**config.mk**
```make
export PLATFORM = asap7
export DESIGN_NAME = ctrl_input_conditioner_flat
export DESIGN_NICKNAME = d
export VERILOG_FILES = /design/src/rtl/ctrl_pkg.sv /design/src/rtl/ctrl_input_conditioner_if.sv /design/src/rtl/sw_debounce_bit.sv /design/src/rtl/ctrl_input_conditioner.sv /design/src/flat_wrapper.sv
export SDC_FILE = /design/constraint.sdc
export NUM_CORES = 1
export LEC_CHECK = 0
export ABC_CLOCK_PERIOD_IN_PS = 280
export BUFFER_PORTS_ARGS = -buffer_cell BUFx2_ASAP7_75t_R
export CORE_AREA = 1 1 23.7 23.9
export CORNER = BC
export DETAILED_ROUTE_END_ITERATION = 12
export DIE_AREA = 0 0 24.7 24.9
export PLACE_DENSITY = 0.55
export SLEW_MARGIN = 20
export SYNTH_ARGS = -nofsm -noshare
export SYNTH_HDL_FRONTEND = slang
export SYNTH_SLANG_ARGS = --single-unit
```
**constraint.sdc**
```tcl
# times in ps, capacitances in fF
create_clock -name CLK_36M -period 280 [get_ports CLK_36M]
set_input_delay 56 -clock CLK_36M [delete_from_list [all_inputs] [get_ports CLK_36M]]
set_output_delay 56 -clock CLK_36M [all_outputs]
set_load 5 [all_outputs]
```
**src/rtl/ctrl_pkg.sv**
```systemverilog
// ctrl_pkg: pad bit positions and coin channel state shared by the input conditioner
package ctrl_pkg;
  localparam int IDX_U  = 0;
  localparam int IDX_D  = 1;
  localparam int IDX_R  = 2;
  localparam int IDX_L  = 3;
  localparam int IDX_J  = 4;
  localparam int IDX_S1 = 5;
  localparam int IDX_C1 = 6;
  localparam int IDX_S2 = 7;
  localparam int IDX_C2 = 8;
  typedef enum logic [1:0] {IDLE, HOLD, WAIT_REL} coin_state_t;
endpackage

```
**src/rtl/ctrl_input_conditioner_if.sv**
```systemverilog
// ctrl_input_conditioner_if: raw pad levels in, conditioned game controls out
interface ctrl_input_conditioner_if #(parameter int N_IN = 9);
  logic [N_IN-1:0] I_PAD_n;
  logic [N_IN-1:0] O_SW;
  logic [N_IN-1:0] O_SW_RISE;
  logic            O_COIN_BUSY;
  modport master(output I_PAD_n, input O_SW, O_SW_RISE, O_COIN_BUSY);
  modport slave(input I_PAD_n, output O_SW, O_SW_RISE, O_COIN_BUSY);
endinterface

```
**src/rtl/sw_debounce_bit.sv**
```systemverilog
// sw_debounce_bit: two-flop sync of one active-low pad, debounce counter and rise pulse
module sw_debounce_bit #(
  parameter int DEB_CYCLES = 360000
) (
  input  logic CLK_36M,
  input  logic I_RESET_SWn,
  input  logic pad_n,
  output logic stable,
  output logic rise
);
  localparam int CW = $clog2(DEB_CYCLES + 1);
  logic s1, s2, act;
  logic [CW-1:0] cnt;
  assign act = ~s2;
  // synchronise the raw level; reset value is the released pad
  always_ff @(posedge CLK_36M or negedge I_RESET_SWn)
    if (!I_RESET_SWn) {s1, s2} <= 2'b11;
    else {s1, s2} <= {pad_n, s1};
  // accept a new level only after DEB_CYCLES consecutive differing samples
  always_ff @(posedge CLK_36M or negedge I_RESET_SWn)
    if (!I_RESET_SWn) begin
      cnt    <= '0;
      stable <= 1'b0;
      rise   <= 1'b0;
    end else begin
      rise <= 1'b0;
      if (act == stable) cnt <= '0;
      else if (cnt == CW'(DEB_CYCLES - 1)) begin
        stable <= act;
        rise   <= act;
        cnt    <= '0;
      end else cnt <= cnt + CW'(1);
    end
endmodule

```
**src/rtl/ctrl_input_conditioner.sv**
```systemverilog
// ctrl_input_conditioner: sync, debounce, coin pulse-stretch and SOCD for the cabinet pads
module ctrl_input_conditioner
  import ctrl_pkg::*;
#(
  parameter int N_IN             = 9,
  parameter int DEB_CYCLES       = 360000,
  parameter int COIN_HOLD_CYCLES = 3686400,
  parameter bit SOCD_NEUTRAL     = 1'b1
) (
  input logic CLK_36M,
  input logic I_RESET_SWn,
  ctrl_input_conditioner_if.slave bus
);
  localparam int HW = $clog2(COIN_HOLD_CYCLES + 1);
  localparam logic [N_IN-1:0] PLAIN_MASK =
    N_IN'((1 << IDX_U) | (1 << IDX_D) | (1 << IDX_J) | (1 << IDX_S1) | (1 << IDX_S2));
  logic [N_IN-1:0] stable, rise, sw_nx;
  logic [1:0] coin_on, coin_act;
  for (genvar i = 0; i < N_IN; i++) begin : g_deb
    sw_debounce_bit #(.DEB_CYCLES(DEB_CYCLES)) u_deb (
      .CLK_36M(CLK_36M),
      .I_RESET_SWn(I_RESET_SWn),
      .pad_n(bus.I_PAD_n[i]),
      .stable(stable[i]),
      .rise(rise[i])
    );
  end
  for (genvar c = 0; c < 2; c++) begin : g_coin
    localparam int B = (c == 0) ? IDX_C1 : IDX_C2;
    coin_state_t state, state_nx;
    logic [HW-1:0] cnt, cnt_nx;
    // coin channel state and hold counter
    always_ff @(posedge CLK_36M or negedge I_RESET_SWn)
      if (!I_RESET_SWn) begin
        state <= IDLE;
        cnt   <= '0;
      end else begin
        state <= state_nx;
        cnt   <= cnt_nx;
      end
    // one fixed-width pulse per accepted press; wait for release before re-arming
    always_comb begin
      state_nx = state == IDLE ? (rise[B] ? HOLD : IDLE)
               : state == HOLD ? (cnt == HW'(1) ? (stable[B] ? WAIT_REL : IDLE) : HOLD)
               : (stable[B] ? WAIT_REL : IDLE);
      cnt_nx = state == HOLD ? cnt - HW'(1) : HW'(COIN_HOLD_CYCLES);
    end
    assign coin_on[c]  = state == HOLD;
    assign coin_act[c] = state != IDLE;
  end
  // merge plain debounced bits, coin pulses and the L/R conflict rule
  always_comb begin
    sw_nx         = stable & PLAIN_MASK;
    sw_nx[IDX_L]  = stable[IDX_L] & ~(SOCD_NEUTRAL & stable[IDX_R]);
    sw_nx[IDX_R]  = stable[IDX_R] & ~(SOCD_NEUTRAL & stable[IDX_L]);
    sw_nx[IDX_C1] = coin_on[0];
    sw_nx[IDX_C2] = coin_on[1];
  end
  // registered game-facing control vector
  always_ff @(posedge CLK_36M or negedge I_RESET_SWn)
    if (!I_RESET_SWn) bus.O_SW <= '0;
    else bus.O_SW <= sw_nx;
  assign bus.O_SW_RISE   = rise;
  assign bus.O_COIN_BUSY = |coin_act;
endmodule
```
**src/flat_wrapper.sv**
```systemverilog
// flat-port wrapper written by rule: the top's interface ports become plain ports
module ctrl_input_conditioner_flat import ctrl_pkg::*;
#(
  parameter int N_IN             = 9,
  parameter int DEB_CYCLES       = 360000,
  parameter int COIN_HOLD_CYCLES = 3686400,
  parameter bit SOCD_NEUTRAL     = 1'b1
)
  (CLK_36M, I_RESET_SWn, bus_I_PAD_n, bus_O_SW, bus_O_SW_RISE, bus_O_COIN_BUSY);
  ctrl_input_conditioner_if #(.N_IN(N_IN)) bus_i ();
  input logic CLK_36M;
  input logic I_RESET_SWn;
  input wire logic [$bits(bus_i.I_PAD_n)-1:0] bus_I_PAD_n;
  output wire logic [$bits(bus_i.O_SW)-1:0] bus_O_SW;
  output wire logic [$bits(bus_i.O_SW_RISE)-1:0] bus_O_SW_RISE;
  output wire logic [$bits(bus_i.O_COIN_BUSY)-1:0] bus_O_COIN_BUSY;
  assign bus_i.I_PAD_n = bus_I_PAD_n;
  assign bus_O_SW = bus_i.O_SW;
  assign bus_O_SW_RISE = bus_i.O_SW_RISE;
  assign bus_O_COIN_BUSY = bus_i.O_COIN_BUSY;
  ctrl_input_conditioner #(.N_IN(N_IN), .DEB_CYCLES(DEB_CYCLES), .COIN_HOLD_CYCLES(COIN_HOLD_CYCLES), .SOCD_NEUTRAL(SOCD_NEUTRAL)) u_core (.CLK_36M(CLK_36M), .I_RESET_SWn(I_RESET_SWn), .bus(bus_i));
endmodule
```
==> results.py, run 1 <==
metrics = {
    "timing": {
        "final.period_utilization_pct": 88.7,
        "max_freq_mhz": 4020,
        "tightest_slew_ps": 112,
        "skew_ps": 6.27,
        "relSlewSlack_pct": 65.1,
        "fin_ws_ps": 31.5,
        "rsz0062_at_grt": "no",
        "finalSetupTns_ps": 0,
        "period_needed_ps": 248,
        "hold_violations": 0,
        "finalSetupViolCount": 0,
        "slew_violations": 0,
    },
    "placement": {
        "gp_congestion": 0.507,
        "place_ws_ps": 35.8,
        "dp_hpwl_um": 1800,
        "port_buffers": 29,
        "placed_area_um2": 195,
        "placed_cells": 1520,
    },
    "critical_path": {
        "path_class": "flip-flop to flip-flop",
        "reg2reg_setup_slack_ps": 32,
        "start_kind": "flip-flop",
        "critPathCaptureType": "flip-flop",
        "cp.required_ps": 331,
        "arrival_ps": 299,
        "cp_max_fo": 8,
    },
    "die": {
        "die_width_um": 24.7,
        "die_area_um2": 615,
        "pin_count": 30,
        "start_util_pct": 34.6,
        "die_y_um": 24.9,
        "rows": 84,
        "coreArea_um2": 513,
    },
    "routing": {
        "final_antenna_net_count": 0,
        "drc_errors": 0,
        "avgViaCountPerCell": 6.68,
        "route.vias.total": 10500,
        "first_iter_violations": 245,
        "wl_per_cell_um": 1.69,
        "wl_um": 2650,
        "firstDrtPassIters": 3,
    },
    "clock_network": {
        "cts_resized": 0,
        "root_buffer": "BUFx8",
        "cts_tree": "done",
        "htree_levels": 1,
        "cts_sinks": 264,
        "clk_pin_slew_worst_paths_ps": 14,
        "numCtsBuffers": 16,
        "cts.path.max_buffers": 3,
        "insertion_delay_ps": 65,
    },
    "synth": {
        "yosysUniqueCellTypes": 30,
        "syn_avg_cell_area_um2": 0.165,
        "synth_async_sr_flop_share_pct": 100,
        "synth_top_area_cell": "DFFASRHQNx1",
        "ys_warn_count": 1,
        "ys_seq_area_share_pct": 56.3,
        "synth.top_cell.area_share_pct": 56.3,
        "yosys_most_used_dff": "DFFASRHQNx1",
        "syn_area_um2": 178,
        "synthCells": 1080,
        "yosys-top-cells-area": "DFFASRHQNx1 (56%), AND3x1 (7.5%), NAND2x1 (5.3%)",
        "ys_seq_elements": 264,
    },
    "outcome": {
        "status": "completed",
    },
    "pwr": {
        "p_leak_nw": 90.5,
        "irDropWorstVdd_v": 0.00523,
        "power_density_nw_per_um2": 10500,
    },
    "cells_and_area": {
        "drive_gt1_share_pct": 21.2,
        "multi_input_area_um2": 72.3,
        "layout_common_cells": "DFFASRHQNx1 (264), TIEHIx1 (264), AND3x1 (153)",
        "final_area_um2": 203,
        "layout.cells.non_filler": 1567,
        "n_fill_cell": 2507,
        "finalNetCount": 1400,
        "diodes": 0,
        "area_growth_pct": 14.2,
        "seq_area_um2": 100,
    },
    "global_route": {
        "gr-total-overflow": 0,
        "gr-usage-all-layers_pct": 5.26,
        "grt_pass1_vias": 9883,
        "grt_pass1_wl_um": 4510,
        "grt_max_degree": 59,
    },
    "worst_hold_path": {
        "hold_path_class": "input port to async pin",
    },
    "run": {
        "cap_violations": 0,
    },
}
[per-layer routing]
| layer | routed length [um] | track usage (%) | part of all wire (%) |
|---|---|---|---|
| M3 | 1330 | 10.9 | 50 |
| M4 | 114 | 1.06 | 4.3 |
| M2 | 1150 | 12.8 | 43 |
| M6 | 0 | 0 | 0 |
| M7 | 0 | 0 | 0 |
| M5 | 55 | 0.934 | 2.1 |
[metrics by stage]
| stage | hold WS (ps) | util, % | power (mW) |
|---|---|---|---|
| after global routing | 1.40 | 39.6 | 2.21 |
| after floorplan | 30.2 | - | 0.962 |
| final | 4.76 | 39.6 | 2.13 |
| after detailed placement | 31.4 | 38.0 | 1.00 |
| after global placement | 31.0 | 38.0 | 1.00 |
| after CTS | 3.16 | 39.6 | 2.16 |
[flip-flops by register name (all words and copies together) (netlist names)]
register                   count
u_core.g_deb.u_deb.s2          9
u_core.g_deb.u_deb.stable      9
u_core.bus.O_SW                9
u_core.g_deb.u_deb.rise        9
u_core.g_deb.u_deb.s1          9
u_core.g_deb.u_deb.cnt       171
u_core.g_coin.state            4
u_core.g_coin.cnt             44
[worst paths after layout]
| check | from | endpoint | cells after the start |
|---|---|---|---|
| min | I_RESET_SWn | u_core.g_deb[7].u_deb.cnt[1] | 2 |
| min in group CLK_36M | bus_I_PAD_n[0] | u_core.g_deb[0].u_deb.s1 | 3 |
| max reg2reg | u_core.g_deb[8].u_deb.cnt[0] | u_core.g_deb[8].u_deb.cnt[15] | 5 |
| max | u_core.g_deb[8].u_deb.cnt[0] | u_core.g_deb[8].u_deb.cnt[15] | 5 |
| min reg2reg | u_core.g_deb[3].u_deb.s1 | u_core.g_deb[3].u_deb.s2 | 1 |
| max in group asynchronous | I_RESET_SWn | u_core.g_deb[1].u_deb.cnt[6] | 4 |
[cell families after synthesis]
logic type,Yosys count,share of synthesized area (%)
AOI/OAI and AO/OA,81,5.05
other,1,0.0246
buffers and inverters,100,3.03
and+or+nand+nor,563,29.2
DFF,264,56.3
xor gates and xnor gates,71,6.41
[power by group]
group / internal (mW) / switching [mW] / total, mW
logic: 0.0402 / 0.0880 / 0.128
clock network: 0.636 / 0.504 / 1.14
registers: 0.842 / 0.0196 / 0.862
total: 1.52 / 0.611 / 2.13
[layout make-up]
class | instances | area share [%]
Tap cell | 168 | 2.41
Sequential cell | 264 | 49.3
Tie cell | 264 | 5.69
Inverter | 69 | 1.49
Timing Repair Buffer | 59 | 2.28
Clock buffer | 24 | 3.11
Clock inverter | 4 | 0.165
Multi-Input combinational cell | 715 | 35.6
[cells in the mapped netlist (2+ instances only)]
library cell,count
OR2x2,34
OR4x1,42
OR5x1,20
OR4x2,3
AND5x1,10
XOR2x2,36
OR3x4,3
AO21x1,6
DFFASRHQNx1,264
OR3x1,57
AND4x1,27
NOR3x1,2
AND2x2,71
NOR2x1,26
AND3x1,153
BUFx3,3
OA21x2,20
BUFx2,27
AOI21x1,11
XNOR2x2,34
NAND2x1,108
OAI21x1,38
INVx1,69
NAND3x1,5
OA211x2,6
[critical path: stages, from the launching register on]
cell and delay [ps]:
DFFASRHQNx1 54, OR5x1 47, OR4x1 45, OR5x1 44
XOR2x2 28, AND2x2 14
[repair_timing]
item	4_1_cts	5_1_grt
hold endpoints to repair	24	0
hold buffers	19	0
setup buffers	0	0
Note: power is estimated with default switching activity, not from simulation.
==> run 2: changes to the inputs <==
- CELL_PAD_IN_SITES_DETAIL_PLACEMENT: not set -> 1
- CELL_PAD_IN_SITES_GLOBAL_PLACEMENT: not set -> 2
- PLACE_DENSITY: 0.55 -> 0.74
==> run 2 against run 1 <==
Net effect: clock skew up 0.29 ps; design area about the same; non-clock buffer count up 2; worst hold slack better by 6.7 ps; wire length up 8.2%; clock power about the same; clock-buffer cell count up 1; maximum frequency up 0.37%; critical endpoint is now u_core.g_deb[4].u_deb.cnt[16].
==> results.py, run 2 (synthesis results as in run 1) <==
metrics = {
    "outcome": {
        "status": "completed",
    },
    "routing": {
        "avgViaCountPerCell": 6.77,
        "first_iter_violations": 246,
        "route.vias.total": 10600,
        "wl_per_cell_um": 1.83,
        "wl_m3_um": 1430,
        "drc_errors": 0,
        "wl_m2_um": 1250,
        "wl_um": 2870,
        "final_antenna_net_count": 0,
        "firstDrtPassIters": 3,
        "route.m4.wl_um": 129,
    },
    "global_route": {
        "gr-usage-all-layers_pct": 5.70,
        "gr-total-overflow": 0,
        "grt_pass1_wl_um": 4870,
        "grt_max_degree": 56,
        "grt_pass1_vias": 10300,
    },
    "cells_and_area": {
        "largest_register_ffs": 171,
        "regMostFlops": "u_core.g_deb.u_deb.cnt",
        "fin_util_pct": 39.6,
        "area_growth_pct": 14.3,
        "final_area_um2": 203,
        "layout_common_cells": "DFFASRHQNx1 (264), TIEHIx1 (264), AND3x1 (153)",
        "diodes": 0,
        "n_fill_cell": 2917,
        "drive_gt1_share_pct": 21.2,
        "finalNetCount": 1402,
        "largest_registers": "u_core.g_deb.u_deb.cnt: 171 flops, u_core.g_coin.cnt: 44 flops",
    },
    "timing": {
        "max_freq_mhz": 4040,
        "slew_violations": 0,
        "period_needed_ps": 248,
        "finalSetupTns_ps": 0,
        "rsz0062_at_grt": "no",
        "final.period_utilization_pct": 88.4,
        "hold_violations": 0,
        "tightest_slew_ps": 90.6,
        "skew_ps": 6.56,
        "finalSetupViolCount": 0,
        "relSlewSlack_pct": 71.7,
    },
    "clock_network": {
        "numCtsBuffers": 16,
        "cts_sinks": 264,
        "cts.path.max_buffers": 3,
        "insertion_delay_ps": 66,
        "hold_buffers": 20,
        "clk_pin_slew_worst_paths_ps": 16,
        "htree_levels": 1,
        "root_buffer": "BUFx8",
        "cts_tree": "done",
        "cts_setup_buffers": 0,
        "cts_resized": 0,
    },
    "critical_path": {
        "crit_chain": "OR5x1, OR4x1, OR3x1, XNOR2x2, AND2x2",
        "max_stage_delay_ps": 55,
        "critical_path_buf_inv_count": 0,
        "worst_path_max_delay_cell": "OR4x1",
        "path_class": "flip-flop to flip-flop",
        "critPathCaptureType": "flip-flop",
        "cp_max_fo": 11,
        "cp.required_ps": 332,
        "arrival_ps": 299,
        "start_kind": "flip-flop",
        "cp_top_family": "simple AND/OR/NAND/NOR gates",
    },
    "die": {
        "die_area_um2": 615,
        "coreArea_um2": 513,
        "pin_count": 30,
        "die_y_um": 24.9,
        "start_util_pct": 34.6,
        "die_width_um": 24.7,
        "rows": 84,
    },
    "pwr": {
        "power_density_nw_per_um2": 10500,
        "irDropWorstVdd_v": 0.00559,
        "comb_power_share_pct": 6.1,
        "switching_share_pct": 28.5,
        "internal_power_mw": 1.53,
        "finalPower_mw": 2.14,
        "p_leak_nw": 90.7,
        "seq_power_share_pct": 40.3,
        "clockPowerShare_pct": 53.5,
        "p_switching_uw": 608,
    },
    "placement": {
        "port_buffers": 29,
        "dp_hpwl_um": 1930,
        "placed_area_um2": 195,
        "gp_congestion": 0.526,
    },
    "run": {
        "cap_violations": 0,
    },
    "worst_hold_path": {
        "hold_path_class": "input port to flip-flop",
    },
}
==> run 2: cell type report <==
type	instances	area (um^2)	share of cell area, %
sequential	264	100	49.2
multi-input combinational	715	72.3	35.6
tie	264	11.5	5.68
clock buffer	25	6.44	3.17
tap	168	4.90	2.41
timing repair buffer	61	4.84	2.38
inverter	69	3.02	1.48
clock inverter	2	0.175	0.0861
==> run 2: final timing paths <==
path	from	endpoint	slack [ps]	cells after the start
setup / recovery	u_core.g_deb[4].u_deb.cnt[0]	u_core.g_deb[4].u_deb.cnt[16]	32	5
max in group asynchronous	I_RESET_SWn	u_core.g_deb[2].u_deb.stable	179	4
min in group asynchronous	I_RESET_SWn	u_core.g_deb[7].u_deb.cnt[1]	14	3
hold reg to reg	u_core.g_deb[2].u_deb.s1	u_core.g_deb[2].u_deb.s2	31	1
setup reg to reg	u_core.g_deb[4].u_deb.cnt[0]	u_core.g_deb[4].u_deb.cnt[16]	32	5
hold / removal	bus_I_PAD_n[4]	u_core.g_deb[4].u_deb.s1	11	3
==> run 2: power by group through the flow <==
stage / registers, mW / logic, mW / clock network, mW
floorplan: 0.880 / 0.0814 / 0
global placement: 0.882 / 0.124 / 0
detailed placement: 0.882 / 0.124 / 0
CTS: 0.862 / 0.131 / 1.17
global route: 0.862 / 0.141 / 1.21
finish: 0.861 / 0.131 / 1.14
==> run 2: metrics by stage <==
step / hold WS, ps / worst slack, ps / std cells
after floorplan: 30.2 / 43.9 / 1343
after global routing: 8.55 / 25.1 / 1568
after CTS: 8.61 / 32.8 / 1568
after detailed placement: 31.3 / 34.3 / 1521
after global placement: 30.9 / 36.9 / 1521
final: 11.5 / 32.4 / 1568
==> run 2: routing by layer <==
metal | up-vias | part of all wire, % | global-route usage (%)
M1 | 4045 | - | -
M2 | 6295 | 44 | 14.0
M3 | 236 | 50 | 11.6
M4 | 38 | 4.5 | 1.08
M5 | 0 | 2.0 | 1.11
M6 | 0 | 0 | 0
M7 | - | 0 | 0
==> run 2: worst register-to-register path: stages, from the launching register on <==
cell	delay [ps]
DFFASRHQNx1	54
OR5x1	51
OR4x1	56
OR3x1	37
XNOR2x2	23
AND2x2	14
==> run 3: changes to the inputs <==
- CORE_AREA: 1 1 23.7 23.9 -> 1 1 22.2 22.4
- DIE_AREA: 0 0 24.7 24.9 -> 0 0 23.2 23.4
- PLACE_DENSITY: 0.74 -> 0.81
==> run 3 against run 2 <==
Net effect: sequential power about the same; total power increased by 6.5%; first-iteration DRC count decreased by 8.1%; critical path type unchanged.
==> results.py, run 3 (synthesis results as in run 1) <==
metrics = {
    "worst_hold_path": {
        "hold_path_class": "input port to flip-flop",
        "holdPathEnd": "u_core.g_deb[3].u_deb.s1",
        "hold_depth": 4,
        "min_from": "bus_I_PAD_n[3]",
    },
    "routing": {
        "wl_per_cell_um": 1.82,
        "firstDrtPassIters": 3,
        "final_antenna_net_count": 0,
        "avgViaCountPerCell": 6.76,
        "first_iter_violations": 226,
        "drc_errors": 0,
        "wl_um": 2900,
        "route.vias.total": 10800,
    },
    "timing": {
        "skew_ps": 5.87,
        "tightest_slew_ps": 101,
        "fin_ws_ps": 29.6,
        "rsz0062_at_grt": "no",
        "final.period_utilization_pct": 89.4,
        "relSlewSlack_pct": 68.6,
        "hold_violations": 0,
        "finalSetupViolCount": 0,
        "period_needed_ps": 250,
        "hold_ws_ps": 13.4,
        "slew_violations": 0,
        "max_freq_mhz": 3990,
        "finalSetupTns_ps": 0,
    },
    "global_route": {
        "grt_pass1_vias": 10400,
        "grt_pass1_wl_um": 4940,
        "gr-usage-all-layers_pct": 6.54,
        "gr-total-overflow": 0,
        "grt_max_degree": 53,
    },
    "cells_and_area": {
        "layout_common_cells": "DFFASRHQNx1 (264), TIEHIx1 (264), AND3x1 (153)",
        "area_growth_pct": 15.7,
        "finalNetCount": 1426,
        "final_area_um2": 206,
        "drive_gt1_share_pct": 23.2,
        "largest_register_ffs": 171,
        "diodes": 0,
        "regMostFlops": "u_core.g_deb.u_deb.cnt",
        "layout.cells.non_filler": 1593,
        "fin_util_pct": 46.1,
        "largest_registers": "u_core.g_deb.u_deb.cnt: 171 flops, u_core.g_coin.cnt: 44 flops",
    },
    "die": {
        "rows": 78,
        "die_y_um": 23.4,
        "pin_count": 30,
        "die_area_um2": 543,
        "die_width_um": 23.2,
        "coreArea_um2": 446,
        "start_util_pct": 39.9,
    },
    "critical_path": {
        "cp_max_fo": 10,
        "reg2reg_setup_slack_ps": 30,
        "path_class": "flip-flop to flip-flop",
        "start_kind": "flip-flop",
        "arrival_ps": 312,
        "cp.required_ps": 342,
        "reg2regPathDepth": 5,
        "critPathCaptureType": "flip-flop",
        "timing.rr.end": "u_core.g_deb[1].u_deb.cnt[17]",
        "r2r-start": "u_core.g_deb[1].u_deb.cnt[0]",
    },
    "clock_network": {
        "numCtsBuffers": 31,
        "insertion_delay_ps": 77,
        "root_buffer": "BUFx4",
        "cts_tree": "done",
        "cts_sinks": 264,
        "cts_resized": 0,
        "htree_levels": 1,
        "cts_setup_buffers": 0,
        "hold_buffers": 30,
        "clk_pin_slew_worst_paths_ps": 13,
        "cts.path.max_buffers": 3,
    },
    "pwr": {
        "finalPower_mw": 2.27,
        "power_density_nw_per_um2": 11100,
        "p_leak_nw": 92.1,
        "irDropWorstVdd_v": 0.00489,
    },
    "placement": {
        "placed_area_um2": 195,
        "placed_cells": 1508,
        "place_ws_ps": 32.1,
        "dp_hpwl_um": 1950,
        "gp_congestion": 0.537,
        "port_buffers": 29,
    },
    "run": {
        "cap_violations": 0,
    },
    "outcome": {
        "status": "completed",
    },
}
## run 3: metal layers
layer | wire length [um] | track usage, % | share of wire [%] | vias up
M5 | 75 | 1.53 | 2.6 | 0
M2 | 1230 | 15.9 | 42 | 6314
M3 | 1450 | 13.4 | 50 | 269
M6 | 0 | 0 | 0 | 0
M7 | 0 | 0 | 0 | -
M1 | - | - | - | 4106
M4 | 148 | 1.28 | 5.1 | 75
## run 3: report_power, final
group	switching, mW	internal (mW)	leakage (nW)	total, mW
combinational	0.0904	0.0437	57.7	0.134
sequential	0.0198	0.843	27.0	0.863
clock	0.505	0.770	7.32	1.28
## run 3: how the worst max path moves through the flow
stage	startpoint	to	slack, ps	depth (start not counted)
final	u_core.g_deb[1].u_deb.cnt[0]	u_core.g_deb[1].u_deb.cnt[17]	30	5
after global routing	u_core.g_coin[0].state[1]	bus_O_COIN_BUSY	22	3
after CTS	u_core.g_coin[0].state[1]	bus_O_COIN_BUSY	27	3
after detailed placement	u_core.g_deb[8].u_deb.cnt[0]	u_core.g_deb[8].u_deb.cnt[15]	32	5
after global placement	u_core.g_deb[8].u_deb.cnt[0]	u_core.g_deb[8].u_deb.cnt[15]	36	5
after floorplan	u_core.g_deb[8].u_deb.cnt[0]	u_core.g_deb[8].u_deb.cnt[15]	44	5
## run 3: worst max-delay path, stage by stage (launching register included)
cell and delay [ps]:
DFFASRHQNx1 54, OR5x1 52, OR4x1 52, OR4x1 42, OAI21x1 12, OA211x2 21
## run 3: layout make-up
| cell class | count | area [um^2] |
|---|---|---|
| clock buffers | 54 | 8.53 |
| clock inverters | 1 | 0.0729 |
| fillers | 2682 | 240 |
| inverters | 69 | 3.02 |
| multi-input cells | 715 | 72.3 |
| flip-flops and latches | 264 | 100 |
| well taps | 156 | 4.55 |
| tie cells | 264 | 11.5 |
| repair buffers | 70 | 5.60 |
